==> src/rtl/keypad_scan.sv <==
// 4x4 matrix keypad scanner: column drive, synchronized row sampling, per-frame
// classification and a debounce FSM that emits one pulse per accepted press.
module keypad_scan #(
  parameter int unsigned COL_TICKS       = 50000,
  parameter int unsigned DEBOUNCE_FRAMES = 4
) (
  input  logic       clk_i,
  input  logic       rstn_i,
  input  logic [3:0] row_i,
  output logic [3:0] col_o,
  output logic [3:0] key_code_o,
  output logic       key_valid_o,
  output logic       key_pressed_o
);

  localparam int unsigned SlotW = $clog2(COL_TICKS);
  localparam int unsigned CntW  = $clog2(DEBOUNCE_FRAMES + 1);
  localparam logic [SlotW-1:0] SlotLast = SlotW'(COL_TICKS - 1);
  localparam logic [CntW-1:0]  CntMax   = CntW'(DEBOUNCE_FRAMES);
  localparam logic [CntW-1:0]  CntOne   = CntW'(1);

  typedef enum logic [1:0] {StIdle, StDebounce, StPressed, StRelease} state_e;

  logic [SlotW-1:0] slot;
  logic [1:0]       col;
  logic [3:0]       row_meta;
  logic [3:0]       row_sync;
  logic [15:0]      frame;
  logic             frame_done;

  state_e          state;
  logic [3:0]      cand;
  logic [CntW-1:0] cnt;

  logic [4:0] n_down;
  logic [3:0] down_code;
  logic       is_none;
  logic       is_single;

  assign col_o = ~(4'b0001 << col);

  // Frame bit {row, col} is set when that key reads low in its column slot.
  always_ff @(posedge clk_i) begin
    if (!rstn_i) begin
      slot       <= '0;
      col        <= 2'd0;
      row_meta   <= 4'hF;
      row_sync   <= 4'hF;
      frame      <= '0;
      frame_done <= 1'b0;
    end else begin
      row_meta   <= row_i;
      row_sync   <= row_meta;
      frame_done <= 1'b0;
      if (slot == SlotLast) begin
        slot <= '0;
        col  <= col + 2'd1;
        for (int r = 0; r < 4; r++) begin
          frame[{r[1:0], col}] <= ~row_sync[r];
        end
        frame_done <= (col == 2'd3);
      end else begin
        slot <= slot + SlotW'(1);
      end
    end
  end

  always_comb begin
    n_down    = '0;
    down_code = '0;
    for (int i = 0; i < 16; i++) begin
      if (frame[i]) begin
        n_down    = n_down + 5'd1;
        down_code = 4'(i);
      end
    end
    is_none   = (n_down == 5'd0);
    is_single = (n_down == 5'd1);
  end

  always_ff @(posedge clk_i) begin
    if (!rstn_i) begin
      state         <= StIdle;
      cand          <= '0;
      cnt           <= '0;
      key_code_o    <= '0;
      key_valid_o   <= 1'b0;
      key_pressed_o <= 1'b0;
    end else begin
      key_valid_o <= 1'b0;
      if (frame_done) begin
        unique case (state)
          StIdle: begin
            if (is_single) begin
              state <= StDebounce;
              cand  <= down_code;
              cnt   <= CntOne;
            end
          end
          StDebounce: begin
            if (is_single && down_code == cand) begin
              if (cnt >= CntMax - CntOne) begin
                state         <= StPressed;
                cnt           <= CntMax;
                key_code_o    <= cand;
                key_valid_o   <= 1'b1;
                key_pressed_o <= 1'b1;
              end else begin
                cnt <= cnt + CntOne;
              end
            end else begin
              state <= StIdle;
              cnt   <= '0;
            end
          end
          StPressed: begin
            if (is_none) begin
              state <= StRelease;
              cnt   <= CntOne;
            end
          end
          StRelease: begin
            if (is_none) begin
              if (cnt >= CntMax - CntOne) begin
                state         <= StIdle;
                cnt           <= '0;
                key_pressed_o <= 1'b0;
              end else begin
                cnt <= cnt + CntOne;
              end
            end else begin
              // Key came back before release was confirmed: resume the press silently.
              state <= StPressed;
              cnt   <= '0;
            end
          end
          default: state <= StIdle;
        endcase
      end
    end
  end

endmodule

==> config.mk <==
export PLATFORM = ihp-sg13g2
export DESIGN_NAME = keypad_scan
export DESIGN_NICKNAME = d
export VERILOG_FILES = /design/src/rtl/keypad_scan.sv
export SDC_FILE = /design/constraint.sdc
export NUM_CORES = 1
export LEC_CHECK = 0
export ABC_AREA = 1
export BUFFER_PORTS_ARGS = -buffer_cell sg13g2_buf_4
export CAP_MARGIN = 25
export CORE_MARGIN = 25
export CORE_UTILIZATION = 26
export DETAILED_ROUTE_END_ITERATION = 16
export GPL_ROUTABILITY_DRIVEN = 0
export HOLD_SLACK_MARGIN = 0.08
export SYNTH_ARGS = -nofsm -noshare
export SYNTH_HDL_FRONTEND = slang
export SYNTH_SLANG_ARGS = --single-unit
==> constraint.sdc <==
create_clock -name clk_i -period 4.62 [get_ports clk_i]
set_input_delay 0.924 -clock clk_i [delete_from_list [all_inputs] [get_ports clk_i]]
set_output_delay 0.924 -clock clk_i [all_outputs]
set_load 0.01 [all_outputs]
==> results of run 1 <==
worst register-to-register path: cells and delay by family, from the launching register on:
family / cells / stage delay [ns]
compound gates: 3 / 0.30
buf+inv: 2 / 0.11
flops: 1 / 0.21
simple gates: 24 / 2.25
metal layers:
layer | up-vias | routed length [um]
Metal1 | 1517 | -
Metal2 | 1160 | 5220
Metal3 | 52 | 3570
Metal4 | 0 | 445
Metal5 | - | 0
registers in the layout, summed over array words and instances, names as in the netlist:
name	flops
frame	16
state	2
slot	16
key_code_o	4
row_meta	4
col	2
frame_done	1
cnt	3
key_valid_o	1
row_sync	4
cand	4
key_pressed_o	1
cell type report:
class / instances / area [sq um] / area share (%)
clock inverters: 6 / 32.7 / 0.452
tie cells: 58 / 421 / 5.82
clock buffers: 17 / 749 / 10.4
flip-flops and latches: 58 / 2840 / 39.3
repair buffers: 23 / 276 / 3.82
multi-input cells: 290 / 2600 / 35.9
inverters: 56 / 310 / 4.29
cell families after synthesis:
kind of cell / after synthesis / synth area share, %
AOI/OAI and AO/OA: 76 / 12.0
other: 1 / 0.125
and+or+nand+nor: 203 / 30.0
DFF: 58 / 49.0
buffers and inverters: 62 / 6.10
xor gates and xnor gates: 11 / 2.75
cells in the final DEF (no fill, tap or decap), types with 20 or more instances in the layout:
master and n:
tiehi 58, nand3_1 30, nor2_1 37, dfrbpq_1 58
o21ai_1 30, nand2_2 20, a21oi_1 44, nand2_1 59
inv_1 61
through the flow:
step	total power, uW	hold slack (ns)
2_1_floorplan	698	0.246
3_3_place_gp	704	0.257
3_5_place_dp	704	0.259
4_1_cts	1420	0.267
5_1_grt	1450	0.271
6_report	1410	0.266
worst min-delay path by stage:
stage / cells past startpoint / to / start
after floorplan: 1 / slot[0] / slot[0]
after global placement: 1 / slot[0] / slot[0]
after detailed placement: 1 / row_sync[2] / row_meta[2]
after CTS: 1 / row_sync[2] / row_meta[2]
after global routing: 1 / row_sync[1] / row_meta[1]
final: 1 / row_sync[3] / row_meta[3]
where the power goes:
part           total, uW  internal (uW)  switching, uW
Sequential           681            679           1.53
Combinational       18.2           5.54           12.7
Clock                709            521            188
Total               1410           1210            202
==> key figures, run 1 <==
Worst setup path
  – Critical path's top delay family: simple AND/OR/NAND/NOR gates
  – Crit path buf inv count: 2
  – Worst setup startpoint: frame[1]
  – Depth of the most critical reg-to-reg path: 29
  – Crit path largest cell delay: between 0.2 and 0.25 ns
  – R2r setup slk: around 1.6 ns
  – Critical-path maximum fanout: 6
  – Critical Path RT: between 4 and 5 ns
  – Worst EP arrival: 3.17 ns
  – CP max-delay cell: dfrbpq_1
  – WS Path Type: reg -> reg
  – Critical Path Start Type: register
  – FF-to-FF End: key_code_o[2]
  – CP Capture Type: register
  – Reg-to-reg startpoint: frame[1]
  – Levels on crit path: 29
  – Timing endpoint of the critical path: key_code_o[2]

CTS
  – H-tree depth: 4
  – Root buf cell: buf_8
  – CTS Sinks: 58
  – Hold-fix buffers, CTS: 0
  – CTS clk-pin slew, worst paths: 0.03 ns
  – Cts repair resizes: 0
  – Num CTS Buffers: 17
  – Worst skew pair latency: slightly below 0.3 ns
  – Maximum clock path buffer count: 2
  – CTS tree: done
  – Setup bufs post-CTS: 0

Timing
  – Pins over their fanout limit: 1
  – Worst slew pin tran: about 0.4 ns
  – Final WS setup: about 1.6 ns
  – Max Freq: ~330 MHz
  – RSZ-0062 raised after global routing: false
  – Min Tclk post-route: about 3.0 ns
  – Final worst-path cycle share: about two thirds
  – Final hold vios: 0
  – Max_slew headroom: between 80% and 90%
  – TNS Setup: 0 ns
  – Clk_skew: approximately 0.0089 ns
  – Final Max Slew Viols: 0
  – Setup violators final: 0

Logic synthesis
  – Warnings from Yosys: 1
  – Dominant cells by area after synthesis: dfrbpq_1 49%, nand2_1 7.4%, a21oi_1 6.9%
  – Syn Std Cell Area: 0.00580 sq mm
  – Register area share after synthesis: between 40 and 50%
  – Yosys reg bits: 58
  – Syn Inst Count: 411
  – Yosys top cell area share: roughly 49%
  – Area leader, netlist: dfrbpq_1
  – Most instantiated cells after synthesis: 59 x nand2_1, 58 x dfrbpq_1, 55 x inv_1, 44 x a21oi_1, 37 x nor2_1
  – Syn Area/Cell: 14.1 sq um
  – Count leader, synth: nand2_1
  – Synth unique cells: 26
  – Main synth FF type: dfrbpq_1

Global routing
  – Global Route Usage Sum: ~3.4%
  – Grt ovf: 0
  – Vias in the first global route: between 2000 and 3000
  – Metal4 usage: less than 1%
  – Initial antenna violation count: 0
  – Gr busiest metal: Metal2
  – Pin count of the biggest net entering global routing: 17
  – Metal3 Usage GRT: 4.85%
  – First-pass GRT wire length: about 15 mm
  – Metal2 GRT Util: under 10%

Drt
  – Routed WL: a little over 9 mm
  – Vias: 2729
  – Routed Antenna Nets: 0
  – Via/cell ratio: ~5.4
  – DRC Markers: 0
  – Routed len/inst: ~18 um
  – First-iteration detailed-routing DRC count: around 110
  – DR pass1 iterations: 4

Floorplan
  – Initial Utilization: between 20% and 30%
  – # IOs: 16
  – N_taps: 0
  – Die Y: roughly 200 um
  – Core area: between 0.02 and 0.025 sq mm
  – Die W: around 200 um
  – DIE AREA: ~0.040 sq mm
  – Num rows: 39

Placed design
  – DP Cell Count: just under 500
  – Port bufs: 15
  – Area after DPL: roughly 0.0064 sq mm
  – Detailed Place HPWL: about 7.2 mm
  – Pre-CTS setup slack: approximately 1.6 ns

Run status
  – Outcome: finished with violations
  – Failing checks: fanout limit

Final layout
  – # fillers: about 1500
  – Share of post-route cells with drive strength above 1: a little under an eighth
  – End-of-flow core utilization: around a third
  – Fin cells: approximately 510
  – Final Net Count: 510
  – Final cell area excluding filler cells: approximately 0.0072 sq mm
  – # diodes: 0
  – Layout area overhead: 24.6%

Power and ir drop
  – Pwr/cell area: around 190 mW/mm^2
  – LEAKAGE: 0.953 uW
  – Max VDD drop: ~2.2 mV

Flow run
  – Max cap viols: 0

Min path
  – Hold crit path type: reg -> reg
(Power assumes the default switching activity.)
==> run 2, diff against run 1 <==
--- a/config.mk
+++ b/config.mk
@@ -5,7 +5,7 @@
 export SDC_FILE = /design/constraint.sdc
 export NUM_CORES = 1
 export LEC_CHECK = 0
-export ABC_AREA = 1
+export ABC_AREA = 0
 export BUFFER_PORTS_ARGS = -buffer_cell sg13g2_buf_4
 export CAP_MARGIN = 25
 export CORE_MARGIN = 25
==> constraint.sdc (replaced) <==
create_clock -name clk_i -period 2.95 [get_ports clk_i]
set_input_delay 0.59 -clock clk_i [delete_from_list [all_inputs] [get_ports clk_i]]
set_output_delay 0.59 -clock clk_i [all_outputs]
set_load 0.01 [all_outputs]
==> run 2 against run 1 <==
  * The flow still finishes with violations (fanout limit)
  * Routed wire length increased by 13%
  * Area after synthesis increased by 12%
  * Sequential power increased by 57%
  * Combinational power increased by 46%
  * Utilization decreased by 1.1 points
  * Global-route usage increased by 0.14 points
  * Largest power group unchanged
==> key figures, run 2 <==
Run status
  – Outcome: finished with violations
  – Failing checks: fanout limit

Timing
  – Max Freq: 397 MHz
  – Max_slew headroom: between 80 and 90%
  – Final WS setup: between 0.4 and 0.5 ns
  – Pins over their fanout limit: 1
  – Min Tclk post-route: 2.52 ns
  – Final worst-path cycle share: between 80% and 90%
  – TNS Setup: 0 ns
  – RSZ-0062 raised after global routing: false
  – Final hold vios: 0
  – Setup violators final: 0
  – Worst slew pin tran: 0.399 ns
  – Clk_skew: between 0.01 and 0.015 ns
  – Final Max Slew Viols: 0

Logic synthesis
  – Register area share after synthesis: 43.7%
  – Count leader, synth: nor2_1
  – Mux cell area share after synthesis: between 4 and 5%
  – Syn Std Cell Area: about 0.0065 sq mm
  – Dominant cells by area after synthesis: dfrbpq_1 44%, nor2_1 8.7%, a21oi_1 5.4%
  – Syn Area/Cell: 14.9 sq um
  – Simple-Gate Fraction of Synth Area: between 20% and 30%
  – Most instantiated cells after synthesis: 78 x nor2_1, 58 x dfrbpq_1, 39 x a21oi_1, 30 x buf_1, 27 x nand2_1
  – Syn Inst Count: ~440
  – Main synth FF type: dfrbpq_1
  – Area leader, netlist: dfrbpq_1
  – Yosys top cell area share: 43.7%
  – Xor/xnor cell area share of the yosys netlist: ~7.6%
  – Compound-Gate Fraction of Synth Area: under 10%
  – Yosys reg bits: slightly below 60
  – Largest family of logic cells by synthesized area: simple AND/OR/NAND/NOR gates
  – Synth unique cells: 30
  – Warnings from Yosys: 1

Global routing
  – First-pass GRT wire length: around 18 mm
  – Initial antenna violation count: 0
  – Global Route Usage Sum: under 10%
  – Vias in the first global route: approximately 2900
  – Grt ovf: 0
  – Pin count of the biggest net entering global routing: 17

Drt
  – First-iteration detailed-routing DRC count: approximately 150
  – Vias: 2952
  – Metal2 WL: roughly 5.8 mm
  – Top Metal Used: Metal4
  – Metal3 routed WL: 4.37 mm
  – WL Metal4: 238 um
  – Routed WL: between 10 and 15 mm
  – DRC Markers: 0
  – DR pass1 iterations: 4
  – Routed len/inst: 20.1 um
  – Via/cell ratio: between 5 and 6
  – Routed Antenna Nets: 0

Worst setup path
  – FF-to-FF End: cnt[1]
  – R2r setup slk: around 0.43 ns
  – Critical-path maximum fanout: 8
  – Reg-to-reg startpoint: frame[2]
  – Critical Path Start Type: register
  – Critical Path RT: 3.10 ns
  – Worst EP arrival: roughly 2.7 ns
  – CP Capture Type: register
  – Depth of the most critical reg-to-reg path: 10
  – WS Path Type: reg -> reg

Final layout
  – Biggest regs: frame: 16 flops, slot: 16 flops
  – Layout area overhead: 19.6%
  – Area of the multi-input gates: approximately 0.0033 sq mm
  – Most frequent cells in the layout: 78 x nor2_1, 58 x dfrbpq_1, 58 x tiehi, 39 x a21oi_1, 27 x nand2_1
  – Share of post-route cells with drive strength above 1: 6.76%
  – Final Net Count: 520
  – # diodes: 0
  – Commonest non-fill, non-tap cell in the layout: nor2_1
  – Reg area: around 0.0028 sq mm
  – # fillers: 1638

Min path
  – End of the worst hold path: row_sync[0]
  – Hold crit path type: reg -> reg
  – HP Start: row_meta[0]
  – Worst Hold Depth: 1

CTS
  – Root buf cell: buf_8
  – Num CTS Buffers: 17
  – CTS clk-pin slew, worst paths: around 0.030 ns
  – Setup bufs post-CTS: 0
  – Hold-fix buffers, CTS: 0
  – CTS tree: done
  – CTS Sinks: 58
  – Worst skew pair latency: 0.29 ns
  – Cts repair resizes: 0
  – Maximum clock path buffer count: 2
  – H-tree depth: 4

Floorplan
  – Initial Utilization: approximately a quarter
  – DIE AREA: about 0.043 sq mm
  – N_taps: 0
  – Die W: around 210 um
  – Num rows: just over 40
  – # IOs: 16
  – Die Y: around 210 um
  – Core area: about 0.024 sq mm

Power and ir drop
  – LEAKAGE: around 1.1 uW
  – Pwr/cell area: about 280 mW/mm^2
  – Max VDD drop: 5.69 mV
  – Power Total: approximately 2200 uW

Flow run
  – Max cap viols: 0

Placed design
  – Detailed Place HPWL: roughly 8.1 mm
  – Pre-CTS setup slack: approximately 0.48 ns
  – Port bufs: 15
run 2: cell types whose count changed after synthesis, sizes merged, moves of 10 or more:
cell   before  now
o21ai      30   16
xor2        2   15
nand2      79   28
xnor2       9   19
nor2       40   78
mux2        0   15
buf         6   35
inv        56   12
nor3       16    6
or2         1   16
run 2: kinds of logic (layout without fill, tap and decap cells):
family	Yosys count	after routing
AO/OA/AOI/OAI	64	64
XOR/XNOR	34	34
buffers and inverters	47	71
flip-flops	58	58
multiplexers	15	15
other	1	58
AND/OR/NAND/NOR	218	218
run 2: area by class of cell:
cell class / instances / share of cell area (%)
multi-input cells: 331 / 42.3
flip-flops and latches: 58 / 36.6
clock buffers: 17 / 9.65
tie cells: 58 / 5.42
repair buffers: 36 / 4.76
inverters: 12 / 0.841
clock inverters: 6 / 0.420
run 2: how the worst max path moves through the flow:
stage | start | endpoint | slack [ns] | cells after the start
final | frame[2] | cnt[1] | 0.43 | 10
after global placement | frame[2] | cnt[1] | 0.61 | 10
after global routing | frame[2] | key_code_o[2] | 0.18 | 11
after CTS | frame[2] | key_code_o[1] | 0.48 | 11
after detailed placement | frame[2] | key_code_o[1] | 0.48 | 11
after floorplan | frame[3] | cnt[1] | 0.84 | 12
run 2: critical path, cell delays in order, from the launching register on:
cell and delay, ns:
dfrbpq_1 0.24, xnor2_1 0.12, xnor2_1 0.32, xor2_1 0.30, xnor2_1 0.28, o21ai_1 0.15, nand4_1 0.20, or4_1 0.27
or4_1 0.25, a21o_1 0.13, a221oi_1 0.12
run 2: where the power goes:
part | internal [uW] | switching, uW | total (uW)
logic | 8.39 | 18.2 | 26.6
registers | 1060 | 3.36 | 1070
clock network | 815 | 297 | 1110
run 2: per-stage QoR:
| step | util (%) | instances | hold WS (ns) | cell area [sq um] |
|---|---|---|---|---|
| final | 31.8 | 518 | 0.262 | 7770 |
| after global routing | 31.8 | 518 | 0.270 | 7770 |
| after CTS | 31.8 | 518 | 0.263 | 7770 |
| after detailed placement | 28.6 | 495 | 0.257 | 6990 |
| after global placement | 28.6 | 495 | 0.256 | 6990 |
| after floorplan | - | 494 | 0.253 | 6910 |
run 2: routing by layer:
layer,global-route usage (%),vias up
Metal5,0,-
Metal4,0.0411,0
Metal2,9.16,1283
Metal1,-,1617
Metal3,5.26,52
==> run 3, diff against run 2 <==
--- a/config.mk
+++ b/config.mk
@@ -13,6 +13,7 @@
 export DETAILED_ROUTE_END_ITERATION = 16
 export GPL_ROUTABILITY_DRIVEN = 0
 export HOLD_SLACK_MARGIN = 0.08
+export RECOVER_POWER = 50
 export SYNTH_ARGS = -nofsm -noshare
 export SYNTH_HDL_FRONTEND = slang
 export SYNTH_SLANG_ARGS = --single-unit
==> run 3 against run 2 <==
  * The run still ends with fanout limit unresolved
  * Final cell count unchanged
  * Routed wire length about the same
  * Sequential share of layout area increased by 0.31 points
  * Combinational power decreased by 2%
  * Sequential power about the same
  * Via count decreased by 0.10%
  * Utilization decreased by 0.27 points
  * Critical path type unchanged
  * Critical endpoint unchanged
==> key figures, run 3 (same netlist as run 2, synthesis figures left out) <==
Run status
  – Outcome: finished with violations
  – Failing checks: fanout limit

Timing
  – Max_slew headroom: a little over four fifths
  – TNS Setup: 0 ns
  – RSZ-0062 raised after global routing: false
  – Min Tclk post-route: 2.52 ns
  – Worst hold slack: about 0.26 ns
  – Worst slew pin tran: 0.402 ns
  – Setup violators final: 0
  – Clk_skew: ~0.013 ns
  – Final Max Slew Viols: 0
  – Final worst-path cycle share: 85.5%
  – Final hold vios: 0
  – Max Freq: roughly 400 MHz
  – Pins over their fanout limit: 1

Global routing
  – Metal4 usage: less than 1%
  – First-pass GRT wire length: ~18 mm
  – Metal3 Usage GRT: roughly 5.3%
  – Gr busiest metal: Metal2
  – Global Route Usage Sum: under 10%
  – Pin count of the biggest net entering global routing: 17
  – Initial antenna violation count: 0
  – Vias in the first global route: slightly below 3000
  – Grt ovf: 0
  – Metal2 GRT Util: a little under a tenth

Final layout
  – Share of post-route cells with drive strength above 1: under 10%
  – Most frequent cells in the layout: 78 x nor2_1, 58 x dfrbpq_1, 58 x tiehi, 39 x a21oi_1, 30 x buf_1
  – Layout area overhead: 18.6%
  – # diodes: 0
  – End-of-flow core utilization: a little under a third
  – # fillers: around 1600
  – Biggest regs: frame: 16 flops, slot: 16 flops
  – Commonest non-fill, non-tap cell in the layout: nor2_1
  – Final Net Count: 520
  – Final cell area excluding filler cells: 0.00770 sq mm

Drt
  – Vias: around 2900
  – Routed Antenna Nets: 0
  – DR pass1 iterations: 4
  – Routed WL: 10.4 mm
  – Routed len/inst: ~20 um
  – DRC Markers: 0
  – Via/cell ratio: around 5.7
  – First-iteration detailed-routing DRC count: 169

Worst setup path
  – Critical-path maximum fanout: 8
  – CP Capture Type: register
  – WS Path Type: reg -> reg
  – Critical Path RT: ~3.1 ns
  – Worst EP arrival: around 2.7 ns
  – Critical Path Start Type: register

CTS
  – Maximum clock path buffer count: 2
  – CTS Sinks: 58
  – Hold-fix buffers, CTS: 0
  – Setup bufs post-CTS: 0
  – Cts repair resizes: 0
  – Worst skew pair latency: between 0.2 and 0.3 ns
  – Num CTS Buffers: 17
  – Root buf cell: buf_8
  – CTS clk-pin slew, worst paths: 0.03 ns
  – H-tree depth: 4
  – CTS tree: done

Power and ir drop
  – Power Total: approximately 2200 uW
  – Max VDD drop: ~5.7 mV
  – Pwr/cell area: around 290 mW/mm^2
  – LEAKAGE: roughly 1.1 uW

Floorplan
  – Die W: around 210 um
  – # IOs: 16
  – Die Y: between 200 and 250 um
  – Initial Utilization: 26.6%
  – N_taps: 0
  – Core area: ~0.024 sq mm
  – Num rows: 41
  – DIE AREA: 0.0433 sq mm

Placed design
  – Area after DPL: 0.00699 sq mm
  – Port bufs: 15
  – Detailed Place HPWL: 8.10 mm

Min path
  – Hold crit path type: reg -> reg

Flow run
  – Max cap viols: 0
-- run 3: routing by layer --
layer | up-vias | wire [um]
Metal2 | 1287 | 5820
Metal4 | 0 | 208
Metal1 | 1616 | -
Metal5 | - | 0
Metal3 | 46 | 4390
-- run 3: through the flow --
stage / std cells / setup WS [ns]
6_report: 518 / 0.427
5_1_grt: 518 / 0.182
4_1_cts: 518 / 0.478
3_5_place_dp: 495 / 0.477
3_3_place_gp: 495 / 0.613
2_1_floorplan: 494 / 0.844
-- run 3: report_power, final --
| part | switching [uW] | internal (uW) |
|---|---|---|
| clock | 297 | 815 |
| sequential | 3.37 | 1060 |
| combinational | 18.2 | 7.94 |
-- run 3: layout make-up --
type                       instances  area, sq um  area share [%]
multi-input combinational        331         3290            42.7
inverter                          12         65.3           0.848
tie                               58          421            5.46
clock inverter                     6         32.7           0.424
sequential                        58         2840            36.9
clock buffer                      17          749            9.73
timing repair buffer              36          305            3.96
-- run 3: worst paths after layout --
| path | start | end | slack, ns | cells after the start |
|---|---|---|---|---|
| max | frame[2] | cnt[1] | 0.43 | 10 |
| max reg2reg | frame[2] | cnt[1] | 0.43 | 10 |
| min reg2reg | row_meta[0] | row_sync[0] | 0.26 | 1 |
| min | row_meta[0] | row_sync[0] | 0.26 | 1 |
-- run 3: worst max-delay path, stage by stage (launching register included) --
cell and delay (ns):
dfrbpq_1 0.24, xnor2_1 0.12, xnor2_1 0.32, xor2_1 0.30, xnor2_1 0.28, o21ai_1 0.15
nand4_1 0.20, or4_1 0.27, or4_1 0.25, a21o_1 0.13, a221oi_1 0.12
